## src/rtl/count_ctrl_fsm_if.sv

```systemverilog
// rtl/count_ctrl_fsm_if.sv - button/counter control bundle for count_ctrl_fsm
//
// Purpose: groups the button inputs, target compare inputs, counter feedback
//          and counter control outputs of count_ctrl_fsm into one bundle.
// Signals:
//   btn_run, btn_pause, btn_dir, btn_load  level buttons sampled at clk_1Hz
//   target_en, target[CNT_W]               target compare enable and value
//   count[CNT_W]                           counter value fed back
//   start, stop, updown, load              counter controls
//   done                                   target reached flag
//   state[3]                               FSM state code for debug LEDs
// Modports:
//   master : button/counter side (drives buttons, target, count)
//   slave  : the sequencer (drives counter controls, done, state)

interface count_ctrl_fsm_if #(
   parameter int CNT_W = 7
);
   logic             btn_run;
   logic             btn_pause;
   logic             btn_dir;
   logic             btn_load;
   logic             target_en;
   logic [CNT_W-1:0] target;
   logic [CNT_W-1:0] count;
   logic             start;
   logic             stop;
   logic             updown;
   logic             load;
   logic             done;
   logic [2:0]       state;

   modport master (
      output btn_run, btn_pause, btn_dir, btn_load,
      output target_en, target, count,
      input  start, stop, updown, load, done, state
   );

   modport slave (
      input  btn_run, btn_pause, btn_dir, btn_load,
      input  target_en, target, count,
      output start, stop, updown, load, done, state
   );
endinterface

```

## src/rtl/count_ctrl_fsm.sv

```systemverilog
// rtl/count_ctrl_fsm.sv - button-driven control sequencer for the 0..99 counter
//
// Purpose: turns held push-buttons (one action per press) into start/stop/
//          load/updown controls for an up/down counter, halts the counter
//          exactly on a programmable target and flags done.
// Parameters:
//   CNT_W        width of count/target
//   CNT_MAX      highest legal count; a target above it disables the compare
//   AUTO_REVERSE 1: on target hit, flip direction and resume after one DONE cycle
// Ports:
//   clk_1Hz  counter tick clock
//   reset    asynchronous, active-high
//   bus      count_ctrl_fsm_if slave: buttons, target, count in;
//            start/stop/updown/load/done/state out

module count_ctrl_fsm #(
   parameter int CNT_W        = 7,
   parameter int CNT_MAX      = 99,
   parameter bit AUTO_REVERSE = 1'b0
) (
   input  logic                 clk_1Hz,
   input  logic                 reset,
   count_ctrl_fsm_if.slave      bus
);

   typedef enum logic [2:0] {
      ST_IDLE  = 3'd0,
      ST_RUN   = 3'd1,
      ST_PAUSE = 3'd2,
      ST_LOAD  = 3'd3,
      ST_DONE  = 3'd4
   } state_t;

   localparam logic [CNT_W-1:0] CNT_MAX_V = CNT_W'(CNT_MAX);

   state_t state_q, state_d;

   logic btn_run_q, btn_pause_q, btn_dir_q, btn_load_q;
   logic dir_q, dir_d;
   logic first_run_q, first_run_d;
   logic start_q, start_d;
   logic stop_q, stop_d;
   logic load_q, load_d;
   logic done_q, done_d;

   logic run_edge, pause_edge, dir_edge, load_edge;
   logic match;

   assign run_edge   = bus.btn_run   & ~btn_run_q;
   assign pause_edge = bus.btn_pause & ~btn_pause_q;
   assign dir_edge   = bus.btn_dir   & ~btn_dir_q;
   assign load_edge  = bus.btn_load  & ~btn_load_q;

   // Compare is combinational on count so stop can assert in the same cycle
   // the counter lands on target. first_run_q masks it for one cycle so a
   // restart from DONE can step off the target value.
   assign match = (state_q == ST_RUN) & bus.target_en & (bus.target <= CNT_MAX_V)
                & (bus.count == bus.target) & ~first_run_q;

   always_comb begin
      state_d = state_q;
      dir_d   = dir_q;

      case (state_q)
         ST_IDLE: begin
            if (load_edge)     state_d = ST_LOAD;
            else if (run_edge) state_d = ST_RUN;
            if (dir_edge)      dir_d   = ~dir_q;
         end
         ST_RUN: begin
            if (load_edge)       state_d = ST_LOAD;
            else if (pause_edge) state_d = ST_PAUSE;
            else if (match)      state_d = ST_DONE;
         end
         ST_PAUSE: begin
            if (load_edge)     state_d = ST_LOAD;
            else if (run_edge) state_d = ST_RUN;
            if (dir_edge)      dir_d   = ~dir_q;
         end
         ST_LOAD: begin
            // The counter takes the preset during this single cycle.
            state_d = ST_PAUSE;
         end
         ST_DONE: begin
            if (AUTO_REVERSE) begin
               state_d = ST_RUN;
               // A dir press coinciding with the auto flip cancels it.
               dir_d   = ~(dir_q ^ dir_edge);
            end else begin
               if (load_edge)     state_d = ST_LOAD;
               else if (run_edge) state_d = ST_RUN;
               if (dir_edge)      dir_d   = ~dir_q;
            end
         end
         default: state_d = ST_IDLE;
      endcase
   end

   assign first_run_d = (state_d == ST_RUN) && (state_q != ST_RUN);

   // Outputs are decoded from the next state and registered with it, so the
   // registered copies always reflect the current state register.
   always_comb begin
      start_d = 1'b0;
      stop_d  = 1'b1;
      load_d  = 1'b0;
      done_d  = 1'b0;
      case (state_d)
         ST_IDLE:  begin start_d = 1'b0; stop_d = 1'b1; load_d = 1'b0; done_d = 1'b0; end
         ST_RUN:   begin start_d = 1'b1; stop_d = 1'b0; load_d = 1'b0; done_d = 1'b0; end
         ST_PAUSE: begin start_d = 1'b1; stop_d = 1'b1; load_d = 1'b0; done_d = 1'b0; end
         ST_LOAD:  begin start_d = 1'b1; stop_d = 1'b0; load_d = 1'b1; done_d = 1'b0; end
         ST_DONE:  begin start_d = 1'b0; stop_d = 1'b1; load_d = 1'b0; done_d = 1'b1; end
         default:  begin start_d = 1'b0; stop_d = 1'b1; load_d = 1'b0; done_d = 1'b0; end
      endcase
   end

   always_ff @(posedge clk_1Hz or posedge reset) begin
      if (reset) begin
         state_q     <= ST_IDLE;
         btn_run_q   <= 1'b0;
         btn_pause_q <= 1'b0;
         btn_dir_q   <= 1'b0;
         btn_load_q  <= 1'b0;
         dir_q       <= 1'b0;
         first_run_q <= 1'b0;
         start_q     <= 1'b0;
         stop_q      <= 1'b1;
         load_q      <= 1'b0;
         done_q      <= 1'b0;
      end else begin
         state_q     <= state_d;
         btn_run_q   <= bus.btn_run;
         btn_pause_q <= bus.btn_pause;
         btn_dir_q   <= bus.btn_dir;
         btn_load_q  <= bus.btn_load;
         dir_q       <= dir_d;
         first_run_q <= first_run_d;
         start_q     <= start_d;
         stop_q      <= stop_d;
         load_q      <= load_d;
         done_q      <= done_d;
      end
   end

   assign bus.start  = start_q;
   // Halts the counter on the very cycle it reaches target.
   assign bus.stop   = stop_q | match;
   assign bus.load   = load_q;
   assign bus.done   = done_q;
   assign bus.updown = dir_q;
   assign bus.state  = state_q;

endmodule
```

## src/flat_wrapper.sv

```systemverilog
// flat-port wrapper written by rule: the top's interface ports become plain ports
module count_ctrl_fsm_flat 
#(
   parameter int CNT_W        = 7,
   parameter int CNT_MAX      = 99,
   parameter bit AUTO_REVERSE = 1'b0
)
  (clk_1Hz, reset, bus_btn_run, bus_btn_pause, bus_btn_dir, bus_btn_load, bus_target_en, bus_target, bus_count, bus_start, bus_stop, bus_updown, bus_load, bus_done, bus_state);
  count_ctrl_fsm_if #(.CNT_W(CNT_W)) bus_i ();
  input  logic clk_1Hz;
  input  logic reset;
  input wire logic [$bits(bus_i.btn_run)-1:0] bus_btn_run;
  input wire logic [$bits(bus_i.btn_pause)-1:0] bus_btn_pause;
  input wire logic [$bits(bus_i.btn_dir)-1:0] bus_btn_dir;
  input wire logic [$bits(bus_i.btn_load)-1:0] bus_btn_load;
  input wire logic [$bits(bus_i.target_en)-1:0] bus_target_en;
  input wire logic [$bits(bus_i.target)-1:0] bus_target;
  input wire logic [$bits(bus_i.count)-1:0] bus_count;
  output wire logic [$bits(bus_i.start)-1:0] bus_start;
  output wire logic [$bits(bus_i.stop)-1:0] bus_stop;
  output wire logic [$bits(bus_i.updown)-1:0] bus_updown;
  output wire logic [$bits(bus_i.load)-1:0] bus_load;
  output wire logic [$bits(bus_i.done)-1:0] bus_done;
  output wire logic [$bits(bus_i.state)-1:0] bus_state;
  assign bus_i.btn_run = bus_btn_run;
  assign bus_i.btn_pause = bus_btn_pause;
  assign bus_i.btn_dir = bus_btn_dir;
  assign bus_i.btn_load = bus_btn_load;
  assign bus_i.target_en = bus_target_en;
  assign bus_i.target = bus_target;
  assign bus_i.count = bus_count;
  assign bus_start = bus_i.start;
  assign bus_stop = bus_i.stop;
  assign bus_updown = bus_i.updown;
  assign bus_load = bus_i.load;
  assign bus_done = bus_i.done;
  assign bus_state = bus_i.state;
  count_ctrl_fsm #(.CNT_W(CNT_W), .CNT_MAX(CNT_MAX), .AUTO_REVERSE(AUTO_REVERSE)) u_core (.clk_1Hz(clk_1Hz), .reset(reset), .bus(bus_i));
endmodule
```

## config.mk

```make
export PLATFORM = asap7
export DESIGN_NAME = count_ctrl_fsm_flat
export DESIGN_NICKNAME = d
export VERILOG_FILES = /design/src/rtl/count_ctrl_fsm_if.sv /design/src/rtl/count_ctrl_fsm.sv /design/src/flat_wrapper.sv
export SDC_FILE = /design/constraint.sdc
export NUM_CORES = 1
export LEC_CHECK = 0
export ABC_AREA = 1
export BUFFER_PORTS_ARGS = -buffer_cell BUFx2_ASAP7_75t_R
export CAP_MARGIN = 0
export CORE_MARGIN = 1
export CORE_UTILIZATION = 50
export CORNER = BC
export CTS_CLUSTER_DIAMETER = 5
export DETAILED_ROUTE_END_ITERATION = 6
export PLACE_DENSITY = 0.81
export REMOVE_ABC_BUFFERS = 1
export SYNTH_ARGS = -nofsm -noshare
export SYNTH_HDL_FRONTEND = slang
export SYNTH_SLANG_ARGS = --single-unit
```

## constraint.sdc

```tcl
# times in ps, capacitances in fF
create_clock -name clk_1Hz -period 199 [get_ports clk_1Hz]
set_input_delay 9.95 -clock clk_1Hz [delete_from_list [all_inputs] [get_ports clk_1Hz]]
set_output_delay 9.95 -clock clk_1Hz [all_outputs]
set_load 0.5 [all_outputs]
```

# --- Word level (Yosys, flattened, before mapping) ---
# Cells that the tools add are included.
word_totals:
  reg_bits: 13
  input_bits: 21
  elab_cells: 53
classes:
  order_cmp: 1
  n_eq_ne: 10
  mux: 10
  n_bitwise: 15
  reduce_logical: 6
ops:
  columns: ["op", "count"]
  rows:
  - ["two-way mux 3 bit", 5]
  - ["== test 3 x 2 -> 1 bit (second input constant)", 4]
  - ["one-hot mux 3 bit (3 select lines)", 1]
  - ["AND 1 bit", 8]
  - ["== test 7 bit", 1]
  - ["less-or-equal comparator 7 bit (second input constant)", 1]
  - ["== test 3 x 1 -> 1 bit (second input constant)", 2]
  - ["== test 3 bit (second input constant)", 2]
  - ["NOT 1 bit", 6]
  - ["OR reduction 3 bit", 2]
  - ["two-way mux 1 bit", 4]
  - ["zero test 3 bit", 1]
  - ["inequality test 3 x 1 -> 1 bit (second input constant)", 1]
  - ["AND reduction 2 bit", 1]
  - ["OR reduction 2 bit", 1]
  - ["logical AND 1 bit", 1]
  - ["OR 1 bit", 1]

# --- Depth between registers and ports, before layout ---
# Gate-level depths: netlist of the first run.
logic_depth:
  depth_word: 12
  depth_mapped: 10
  ltp_nobuf: 10

# --- Worst setup path after synthesis of the first run ---
# Ideal clock, no wire load.
synth_timing:
  path_type: "register -> register"
  start: "register u_core.state_q[0] (netlist: u_core.bus.state[0])"
  end: "register u_core.stop_q"
  setup_ps: 14.6
  t_arrival_ps: 153.4
  required_time_ps: 184.4
  path_slack_ps: 31.0
  stages_incl_launch_ff: 8
  n_path_buf: 0
  period_less_slack_ps: 168.0
  cell_sequence: "DFFASRHQNx1 INVx4 AND3x4 AND3x4 AOI21x1 OAI21x1 NAND2x2 INVx4"
synth_via:
  elab_chain_cells: 12
  elab_cells_between_ends: 20
  classes_between: "eq/ne: 6; mux: 7; bitwise: 4; reduce/logical: 3"
synth_rtl:
  columns: ["element", "line", "source"]
  rows:
  - ["from (decl)", "count_ctrl_fsm.sv:36", "state_t state_q, state_d;"]
  - ["from (signal assigned)", "count_ctrl_fsm.sv:132", "state_q <= state_d;"]
  - ["== test 3 x 1 -> 1 bit", "count_ctrl_fsm.sv:57, count_ctrl_fsm.sv:64", null]
  - ["AND 1 bit (2 in a row)", "count_ctrl_fsm.sv:57", "assign match = (state_q == ST_RUN) & bus.target_en & (bus.target <= CNT_MAX_V)"]
  - ["AND 1 bit (2 in a row)", "count_ctrl_fsm.sv:58", "& (bus.count == bus.target) & ~first_run_q;"]
  - ["two-way mux 3 bit", "count_ctrl_fsm.sv:73", "else if (match) state_d = ST_DONE;"]
  - ["two-way mux 3 bit", "count_ctrl_fsm.sv:72", "else if (pause_edge) state_d = ST_PAUSE;"]
  - ["two-way mux 3 bit", "count_ctrl_fsm.sv:71", "if (load_edge) state_d = ST_LOAD;"]
  - ["one-hot mux 3 bit (3 select lines) (*)", "count_ctrl_fsm.sv:64", "case (state_q)"]
  - ["net u_core.state_d[0]", "count_ctrl_fsm.sv:36", null]
  - ["== test 3 x 2 -> 1 bit / == test 3 x 1 -> 1 bit (equally long branches)", "count_ctrl_fsm.sv:108", "case (state_d)"]
  - ["OR reduction 2 bit (no source line) (*)", null, null]
  - ["two-way mux 1 bit (*)", "count_ctrl_fsm.sv:108", null]
  - ["net u_core.stop_d", "count_ctrl_fsm.sv:42", "logic stop_q, stop_d;"]
  - ["to (signal assigned)", "count_ctrl_fsm.sv:140", "stop_q <= stop_d;"]
  - ["to (decl)", "count_ctrl_fsm.sv:42", null]
# Mark *: on every way through the listed nets, which the timed path passes. The rest lies on a longest branch.
# A chain may end at the register's enable or synchronous reset.

# --- Worst setup path after layout of the first run ---
layout_timing:
  start: "register u_core.state_q[0] (netlist: u_core.bus.state[0])"
  end: "output bus_stop"
layout_via:
  elab_chain_cells: 6
layout_rtl:
  columns: ["element", "line", "source"]
  rows:
  - ["== test 3 x 1 -> 1 bit", "count_ctrl_fsm.sv:57", null]
  - ["AND 1 bit (2 in a row)", "count_ctrl_fsm.sv:57", null]
  - ["AND 1 bit (2 in a row)", "count_ctrl_fsm.sv:58", null]
  - ["OR 1 bit", "count_ctrl_fsm.sv:148", "assign bus.stop = stop_q | match;"]
  - ["to (decl)", "flat_wrapper.sv:20", "output wire logic [$bits(bus_i.stop)-1:0] bus_stop;"]
# Every way passes these cells.

==> results of run 1 <==
critical path: cells and delay by family (launching register included):
family	cells	cell delay [ps]
AO/OA/AOI/OAI	1	14
AND/OR/NAND/NOR	2	42
flip-flops	1	59
buffers and inverters	2	22
power breakdown:
| part | leakage [nW] | switching, mW | internal, mW |
|---|---|---|---|
| combinational | 6.05 | 0.0785 | 0.0788 |
| sequential | 1.38 | 0.0149 | 0.110 |
| clock | 0.130 | 0.0260 | 0.0203 |
| total | 7.56 | 0.119 | 0.209 |
registers in the layout, summed over array words and instances, names as in the netlist:
signal              count
u_core.bus.state        2
u_core.btn_dir_q        1
u_core.btn_load_q       1
u_core.btn_pause_q      1
u_core.btn_run_q        1
u_core.bus.done         1
u_core.bus.load         1
u_core.bus.start        1
u_core.bus.updown       1
u_core.first_run_q      1
u_core.stop_q           1
path summary, 6_finish.rpt:
path / to / slack (ps) / cells after the start
max in group asynchronous: u_core.stop_q / 156 / 3
worst max register to register: u_core.stop_q / 23 / 7
worst min-delay path: u_core.btn_dir_q / 4 / 3
min in group asynchronous: u_core.first_run_q / 6 / 3
worst min register to register: u_core.bus.updown / 53 / 2
worst max-delay path: bus_stop / 22 / 5
metrics by stage:
stage,total power [mW],utilization [%]
floorplan,0.239,-
global placement,0.279,67.7
detailed placement,0.281,67.7
CTS,0.331,71.8
global route,0.341,71.8
finish,0.328,71.8
cells by family after synthesis:
kind of cell | after synthesis | share of synthesized area (%)
xor gates and xnor gates | 5 | 7.43
buffers and inverters | 20 | 9.28
DFF | 12 | 41.4
and+or+nand+nor | 31 | 28.5
other | 1 | 0.398
AOI/OAI and AO/OA | 14 | 13.0
repair_timing:
action	in CTS	in global routing
endpoints found under the hold margin	15	0
hold buffers	9	0
gates resized for setup	0	0
metal layers:
layer	global-route usage [%]	wire length (um)	vias to the layer above
M1	-	-	334
M4	3.50	17	21
M2	10.1	56	399
M3	11.6	85	49
M5	2.99	17	0
M7	0	0	-
M6	0	0	0
area by class of cell:
class | instances | area (um2)
clock buffers | 3 | 0.219
fillers | 128 | 6.01
inverters | 19 | 0.948
multi-input cells | 50 | 5.38
flip-flops and latches | 12 | 4.55
well taps | 34 | 0.991
tie cells | 12 | 0.525
repair buffers | 37 | 2.70
cells in the final DEF (no fill, tap or decap), drive strengths merged:
cell,instances
AND2,3
AND3,4
AO21,6
AOI21,4
BUF,40
DFFASRHQN,12
INV,19
NAND2,13
NAND3,1
NOR2,10
OA21,2
OAI21,2
TIEHI,12
XNOR2,2
XOR2,3
==> results.ini, run 1 <==
[placed_design]
place_ws_ps=25.1
place_congestion=0.466
placed_area_um2=14.4
dpl.hpwl_um=159
portBuffers=28
dp.cells=155

[cts]
clk_pin_slew_ps=14
cts_sinks=12
cts-root-buf=BUFx2
post-cts-setup-buffers=0
cts_tree=built
cts_buffers=3
htreeDepth=1
cts_buffer_depth=2
clk_latency_ps=29

[global_route]
grt_max_degree=13
grt.overflow.total=0
grt_pass1_vias=839
globalRouteTotalUtil_pct=5.71
grt_pass1_wl_um=314

[yosys]
synthTopCellsByArea=DFFASRHQNx1 (41%), NAND2x1 (9.5%), NOR2x1 (8.0%), INVx1 (6.0%), AO21x1 (4.8%)
synth-seq-cells=12
seq_area_frac_synth_pct=41.4
syn_avg_cell_area_um2=0.132
yosys_warnings=1
yosysTopAreaCell=DFFASRHQNx1
synth_ff_type=DFFASRHQNx1
synth.most_common_cell=INVx1
synth.distinct_cells=21
netlist_area_um2=11.0
synth_top_area_share_pct=41.4
async_reset_ff_share_pct=100
netlist_instances=83
ys_top_cells_by_count=INVx1 (15), DFFASRHQNx1 (12), NAND2x1 (12), NOR2x1 (10), AO21x1 (6)

[critical_path]
worst_setup_path_end_kind=output port
start_kind=flop
critical_path.most_common_cell=AND3x4
max_stage_delay_ps=59
crit_required_ps=189
arrival_ps=167
startpoint=u_core.bus.state[0]
slowest_stage=DFFASRHQNx1
r2r_start=u_core.bus.state[0]
critPathMaxFanout=4
crit_chain=INVx4 -> AND3x4 -> AND3x4 -> AO21x1 -> BUFx2
critPathKind=reg2out

[run]
drv_cap=0

[cells_and_area]
n_antenna_cell=0
final_cells=167
drive_above_1_share_pct=42.1
fin_area_um2=15.3
synthToLayoutAreaGrowth_pct=39.3
nets=156

[timing]
max_freq_mhz=5650
rsz0062_at_grt=no
timing.hold.ws_ps=3.90
finalCritPeriodShare_pct=88.9
setup_violations=0
hold_viol=0
setup_tns_ps=0
finClkSkew_ps=1.39
drv_slew=0
setup_ws_ps=22.1
period_needed_ps=177
slew_headroom_pct=77.1
tightestPinTransition_ps=73.4

[routing]
postRouteAntennaNets=0
wirelength_um=176
drtPass1Iterations=2
first_iter_violations=2
vias_per_cell=4.81
post_drt_wl_per_cell_um=1.05
drcViolationCount=0
vias=803

[floorplan]
row_count=17
dieArea_um2=44.7
ioPinCount=29
initial_core_util_pct=51.6
die_width_um=6.69
die_h_um=6.69
core-area_um2=21.3

[hold_path]
hold_class=in2reg
hp-start=bus_btn_dir

[power_and_ir_drop]
p_leak_nw=7.56
max-vdd-ir-drop_mv=11.2
p_per_area_nw_per_um2=21500

[status]
status=finished clean

(Power assumes the default switching activity.)
==> run 2, diff against run 1 <==
--- a/config.mk
+++ b/config.mk
@@ -5,11 +5,10 @@
 export SDC_FILE = /design/constraint.sdc
 export NUM_CORES = 1
 export LEC_CHECK = 0
-export ABC_AREA = 1
 export BUFFER_PORTS_ARGS = -buffer_cell BUFx2_ASAP7_75t_R
 export CAP_MARGIN = 0
 export CORE_MARGIN = 1
-export CORE_UTILIZATION = 50
+export CORE_UTILIZATION = 49
 export CORNER = BC
 export CTS_CLUSTER_DIAMETER = 5
 export DETAILED_ROUTE_END_ITERATION = 6
==> run 2 against run 1 <==
Maximum frequency fell by 0.78%. Die area fell by 5.5%. Design area fell by 7.7%. Critical path type unchanged. Critical endpoint unchanged.
==> results.ini, run 2 <==
[status]
status=finished clean

[critical_path]
max_stage_delay_ps=61
start_kind=flop
critPathMaxFanout=8
rr_endpoint=u_core.bus.done
worst-r2r-cell-count=4
r2r_start=u_core.bus.state[1]
crit_required_ps=189
crit_chain=AND5x2 -> AND3x1 -> AO21x1 -> BUFx2
slowest_stage=DFFASRHQNx1
path_delay_family=flip-flops
worst_setup_path_end_kind=output port
critPathKind=reg2out
path_buf_inv=1
arrival_ps=168
r2r_slack_ps=23

[cells_and_area]
fin_util_pct=73.9
n_antenna_cell=0
final_cells=143
mostFrequentLayoutCell=BUFx2
layout_common_cells=BUFx2 (40), DFFASRHQNx1 (12), TIEHIx1 (12)
largest_reg_flops=2
synthToLayoutAreaGrowth_pct=42.3
fillers=107
drive_above_1_share_pct=51.4
nets=134

[routing]
drcViolationCount=0
vias=733
postRouteAntennaNets=0
vias_per_cell=5.13
first_iter_violations=5
post_drt_wl_per_cell_um=1.29
wirelength_um=185
drtPass1Iterations=3

[placed_design]
dp.cells=131
portBuffers=28
place_congestion=0.467
dpl.hpwl_um=152

[global_route]
grt.overflow.total=0
grt_pass1_wl_um=318
grt_max_degree=13
grt_pass1_vias=738
globalRouteTotalUtil_pct=6.01

[yosys]
synth.most_common_cell=DFFASRHQNx1
netlist_area_um2=9.93
synth.distinct_cells=24
ys_top_cells_by_count=DFFASRHQNx1 (12), INVx1 (8), AND3x1 (5), XNOR2x2 (5), NAND2x1 (4)
yosys_warnings=1
netlist_instances=61
synth_top_area_share_pct=45.8
async_reset_ff_share_pct=100
syn_avg_cell_area_um2=0.163
synthTopCellsByArea=DFFASRHQNx1 (46%), XNOR2x2 (8.1%), AND5x2 (5.9%), XNOR2x1 (5.3%), AND3x1 (4.4%)
yosysTopAreaCell=DFFASRHQNx1
synth-seq-cells=12
synth_ff_type=DFFASRHQNx1
seq_area_frac_synth_pct=45.8

[cts]
htreeDepth=1
post-cts-setup-buffers=0
cts_buffer_depth=2
cts_tree=built
cts-root-buf=BUFx2
clk_pin_slew_ps=16
cts_buffers=3
cts_sinks=12
clk_latency_ps=29

[timing]
setup_tns_ps=0
max_freq_mhz=5610
drv_slew=0
finalCritPeriodShare_pct=89.6
setup_violations=0
timing.hold.ws_ps=3.67
tightestPinTransition_ps=75.4
period_needed_ps=178
finClkSkew_ps=2.04
slew_headroom_pct=76.4
hold_viol=0
rsz0062_at_grt=no

[floorplan]
row_count=16
die_width_um=6.50
initial_core_util_pct=51.9
die_h_um=6.50
core-area_um2=19.1
dieArea_um2=42.3
ioPinCount=29

[hold_path]
hp-start=bus_btn_dir
min_path_cells=3
hold_class=in2reg
holdPathEnd=u_core.btn_dir_q

[run]
drv_cap=0

[power_and_ir_drop]
p_per_area_nw_per_um2=19600
p_leak_nw=6.99
max-vdd-ir-drop_mv=7.20

## run 2: cell count changes in the layout (fill, tap and decap cells not counted), sizes merged, moves of 2 or more
cell   change
AND4       +3
AND5       +2
AO21       -4
AOI21      -4
INV       -10
NAND2      -8
NOR2       -8
OAI21      -2
XNOR2      +6
XOR2       -3
## run 2: timing repair
| action | CTS | global route |
|---|---|---|
| hold buffers | 9 | 0 |
| gates resized for setup | 0 | 0 |
| endpoints found under the hold margin | 15 | 0 |
## run 2: power by group
part	total [mW]	switching (mW)	internal, mW
combinational	0.111	0.0459	0.0648
clock	0.0479	0.0275	0.0204
sequential	0.118	0.0165	0.101
total	0.277	0.0899	0.187
## run 2: routing by layer
metal  vias up  track usage, %  wire length, um
M1         286               -                -
M2         376            11.9               60
M3          50            12.2               92
M4          21            2.10               16
M5           0            3.28               15
M6           0               0                0
M7           -               0                0
## run 2: final cells by class
type	count	area [um2]	share of cell area, %
Tie cell	12	0.525	3.72
Timing Repair Buffer	38	2.78	19.7
Clock buffer	3	0.219	1.55
Tap cell	32	0.933	6.60
Sequential cell	12	4.55	32.2
Inverter	9	0.437	3.10
Multi-Input combinational cell	37	4.68	33.1
## run 2: worst max path at each step
| stage | start | end | slack, ps | cells after the start |
|---|---|---|---|---|
| floorplan | u_core.bus.state[0] | u_core.bus.done | 22 | 5 |
| global placement | u_core.bus.state[1] | u_core.bus.done | 27 | 4 |
| detailed placement | u_core.bus.state[1] | u_core.bus.done | 24 | 4 |
| CTS | u_core.bus.state[1] | bus_stop | 20 | 4 |
| global route | u_core.bus.state[1] | bus_stop | 16 | 4 |
| finish | u_core.bus.state[1] | bus_stop | 21 | 4 |
## run 2: worst register-to-register path, stage delays in order (launching register included)
cell and delay [ps]:
DFFASRHQNx1 61, AND5x2 32, AND5x2 32, AND4x1 23, OA21x2 16
## run 2: cells by family after synthesis
logic type      share of synthesized area [%]
other cells                             0.441
buf+inv                                  6.61
xor+xnor                                 13.4
compound gates                           7.78
simple gates                             26.0
flops                                    45.8
## run 2: through the flow
step / power [mW] / setup slack, ps / instance area, um2
after global placement: 0.226 / 26.8 / 13.3
after detailed placement: 0.227 / 24.2 / 13.3
final: 0.277 / 20.7 / 14.1
after floorplan: 0.189 / 21.8 / 10.2
after global routing: 0.287 / 16.3 / 14.1
after CTS: 0.278 / 19.9 / 14.1
==> run 3, diff against run 2 <==
--- a/config.mk
+++ b/config.mk
@@ -8,11 +8,11 @@
 export BUFFER_PORTS_ARGS = -buffer_cell BUFx2_ASAP7_75t_R
 export CAP_MARGIN = 0
 export CORE_MARGIN = 1
-export CORE_UTILIZATION = 49
+export CORE_UTILIZATION = 40
 export CORNER = BC
 export CTS_CLUSTER_DIAMETER = 5
 export DETAILED_ROUTE_END_ITERATION = 6
-export PLACE_DENSITY = 0.81
+export PLACE_DENSITY = 0.69
 export REMOVE_ABC_BUFFERS = 1
 export SYNTH_ARGS = -nofsm -noshare
 export SYNTH_HDL_FRONTEND = slang
==> run 3 against run 2 <==
Routed wire length shrank 5.4%. Largest power group is now combinational cells. Maximum frequency grew 2.2%. Critical path type unchanged. Cell count grew 4.2%. Combinational power grew 9%. Setup slack gained 3.9 ps. Clock power grew 52%. Clock-buffer cell count grew 1. Clock skew shrank 0.13 ps. Critical path depth grew 1. Die area grew 15%. Global-route usage shrank 1.1 points.
==> results.ini, run 3 (synthesized netlist as in run 2, its figures left out) <==
[status]
status=finished clean

[cells_and_area]
layout_common_cells=BUFx2 (40), DFFASRHQNx1 (12), TIEHIx1 (12)
n_antenna_cell=0
synthToLayoutAreaGrowth_pct=46.1
drive_above_1_share_pct=52.2
multi_input_area_um2=4.68
mostFrequentLayoutCell=BUFx2
regArea_um2=4.55
largest_reg_flops=2
final_cells=149
nets=135
fillers=129

[global_route]
top_usage_layer=M3
grt_pass1_vias=761
globalRouteTotalUtil_pct=4.86
m4_usage_pct=1.53
grt.overflow.total=0
gr-usage-m3_pct=9.76
grt_max_degree=13
grt_pass1_wl_um=308
use_m2_pct=9.62

[critical_path]
start_kind=flop
crit_chain=INVx4 -> AND5x2 -> AND3x1 -> AO21x1 -> BUFx2
slowest_stage=DFFASRHQNx1
startpoint=u_core.bus.state[0]
max_stage_delay_ps=52
crit_required_ps=189
arrival_ps=164
critPathMaxFanout=5
worst_setup_path_end_kind=output port
r2r_start=u_core.bus.state[0]
critPathKind=reg2out

[hold_path]
hp-start=bus_btn_dir
hold_class=in2reg

[routing]
wirelength_um=175
post_drt_wl_per_cell_um=1.17
vias=720
drcViolationCount=0
first_iter_violations=41
drtPass1Iterations=2
postRouteAntennaNets=0
vias_per_cell=4.83

[power_and_ir_drop]
p_leak_nw=7.21
max-vdd-ir-drop_mv=8.95
p_per_area_nw_per_um2=21100

[placed_design]
portBuffers=28
dpl.hpwl_um=150
dp.cells=136
place_ws_ps=28.8
place_congestion=0.457

[run]
drv_cap=0

[timing]
max_freq_mhz=5730
slew_headroom_pct=76.6
tightestPinTransition_ps=74.8
setup_ws_ps=24.6
setup_tns_ps=0
drv_slew=0
period_needed_ps=174
hold_viol=0
finClkSkew_ps=1.91
setup_violations=0
finalCritPeriodShare_pct=87.6
rsz0062_at_grt=no

[floorplan]
initial_core_util_pct=41.6
core-area_um2=23.9
die_width_um=6.98
row_count=18
ioPinCount=29
die_h_um=6.98
dieArea_um2=48.7

[cts]
cts_buffers=3
clk_latency_ps=30
clk_pin_slew_ps=17
cts-root-buf=BUFx2
htreeDepth=1
cts_buffer_depth=2
cts_sinks=12
cts_tree=built

## run 3: cell count changes in the layout (fill, tap and decap cells not counted), sizes merged
cell,delta
BUF,+2
## run 3: routing by layer
layer / part of all wire, % / wire [um] / vias to the layer above
M4: 6.3 / 11 / 23
M1: - / - / 288
M7: 0 / 0 / -
M5: 9.1 / 16 / 0
M6: 0 / 0 / 0
M2: 37 / 64 / 367
M3: 47 / 83 / 42
## run 3: power breakdown
group / switching, mW / internal, mW / leakage, nW
logic: 0.0526 / 0.0683 / 5.54
registers: 0.0111 / 0.101 / 1.39
clock network: 0.0301 / 0.0427 / 0.283
total: 0.0938 / 0.212 / 7.21
## run 3: repair_timing
item | CTS | global route
gates resized for setup | 0 | 0
endpoints found under the hold margin | 15 | 0
hold buffers | 9 | 0
setup buffers | 0 | 0
setup endpoints to repair | 0 | 0
## run 3: critical path: cells and delay by family (launching register included)
kind | cells | cell delay (ps)
buf+inv | 2 | 23
compound gates | 1 | 13
simple gates | 2 | 46
flops | 1 | 52
## run 3: layout make-up
type	instances	area share (%)
well taps	36	7.24
flip-flops and latches	12	31.4
tie cells	12	3.62
multi-input cells	37	32.3
inverters	9	3.02
repair buffers	39	19.8
clock buffers	4	2.71
## run 3: final timing paths
check                                    endpoint  slack (ps)  cells past startpoint
worst max-delay path                     bus_stop          25                      5
worst min-delay path             u_core.btn_dir_q           3                      3
worst max register to register    u_core.bus.done          28                      5
worst min register to register  u_core.bus.updown          52                      1
max in group asynchronous           u_core.stop_q         157                      3
min in group asynchronous         u_core.bus.done           6                      3
## run 3: stage by stage
step / total power [mW] / hold WS [ps] / utilization (%) / instance area [um2]
after floorplan: 0.189 / -0.0218 / - / 10.2
after global placement: 0.231 / 12.2 / 56.3 / 13.5
after detailed placement: 0.233 / 12.3 / 56.3 / 13.5
after CTS: 0.308 / 2.39 / 60.7 / 14.5
after global routing: 0.317 / 2.38 / 60.7 / 14.5
final: 0.306 / 3.04 / 60.7 / 14.5
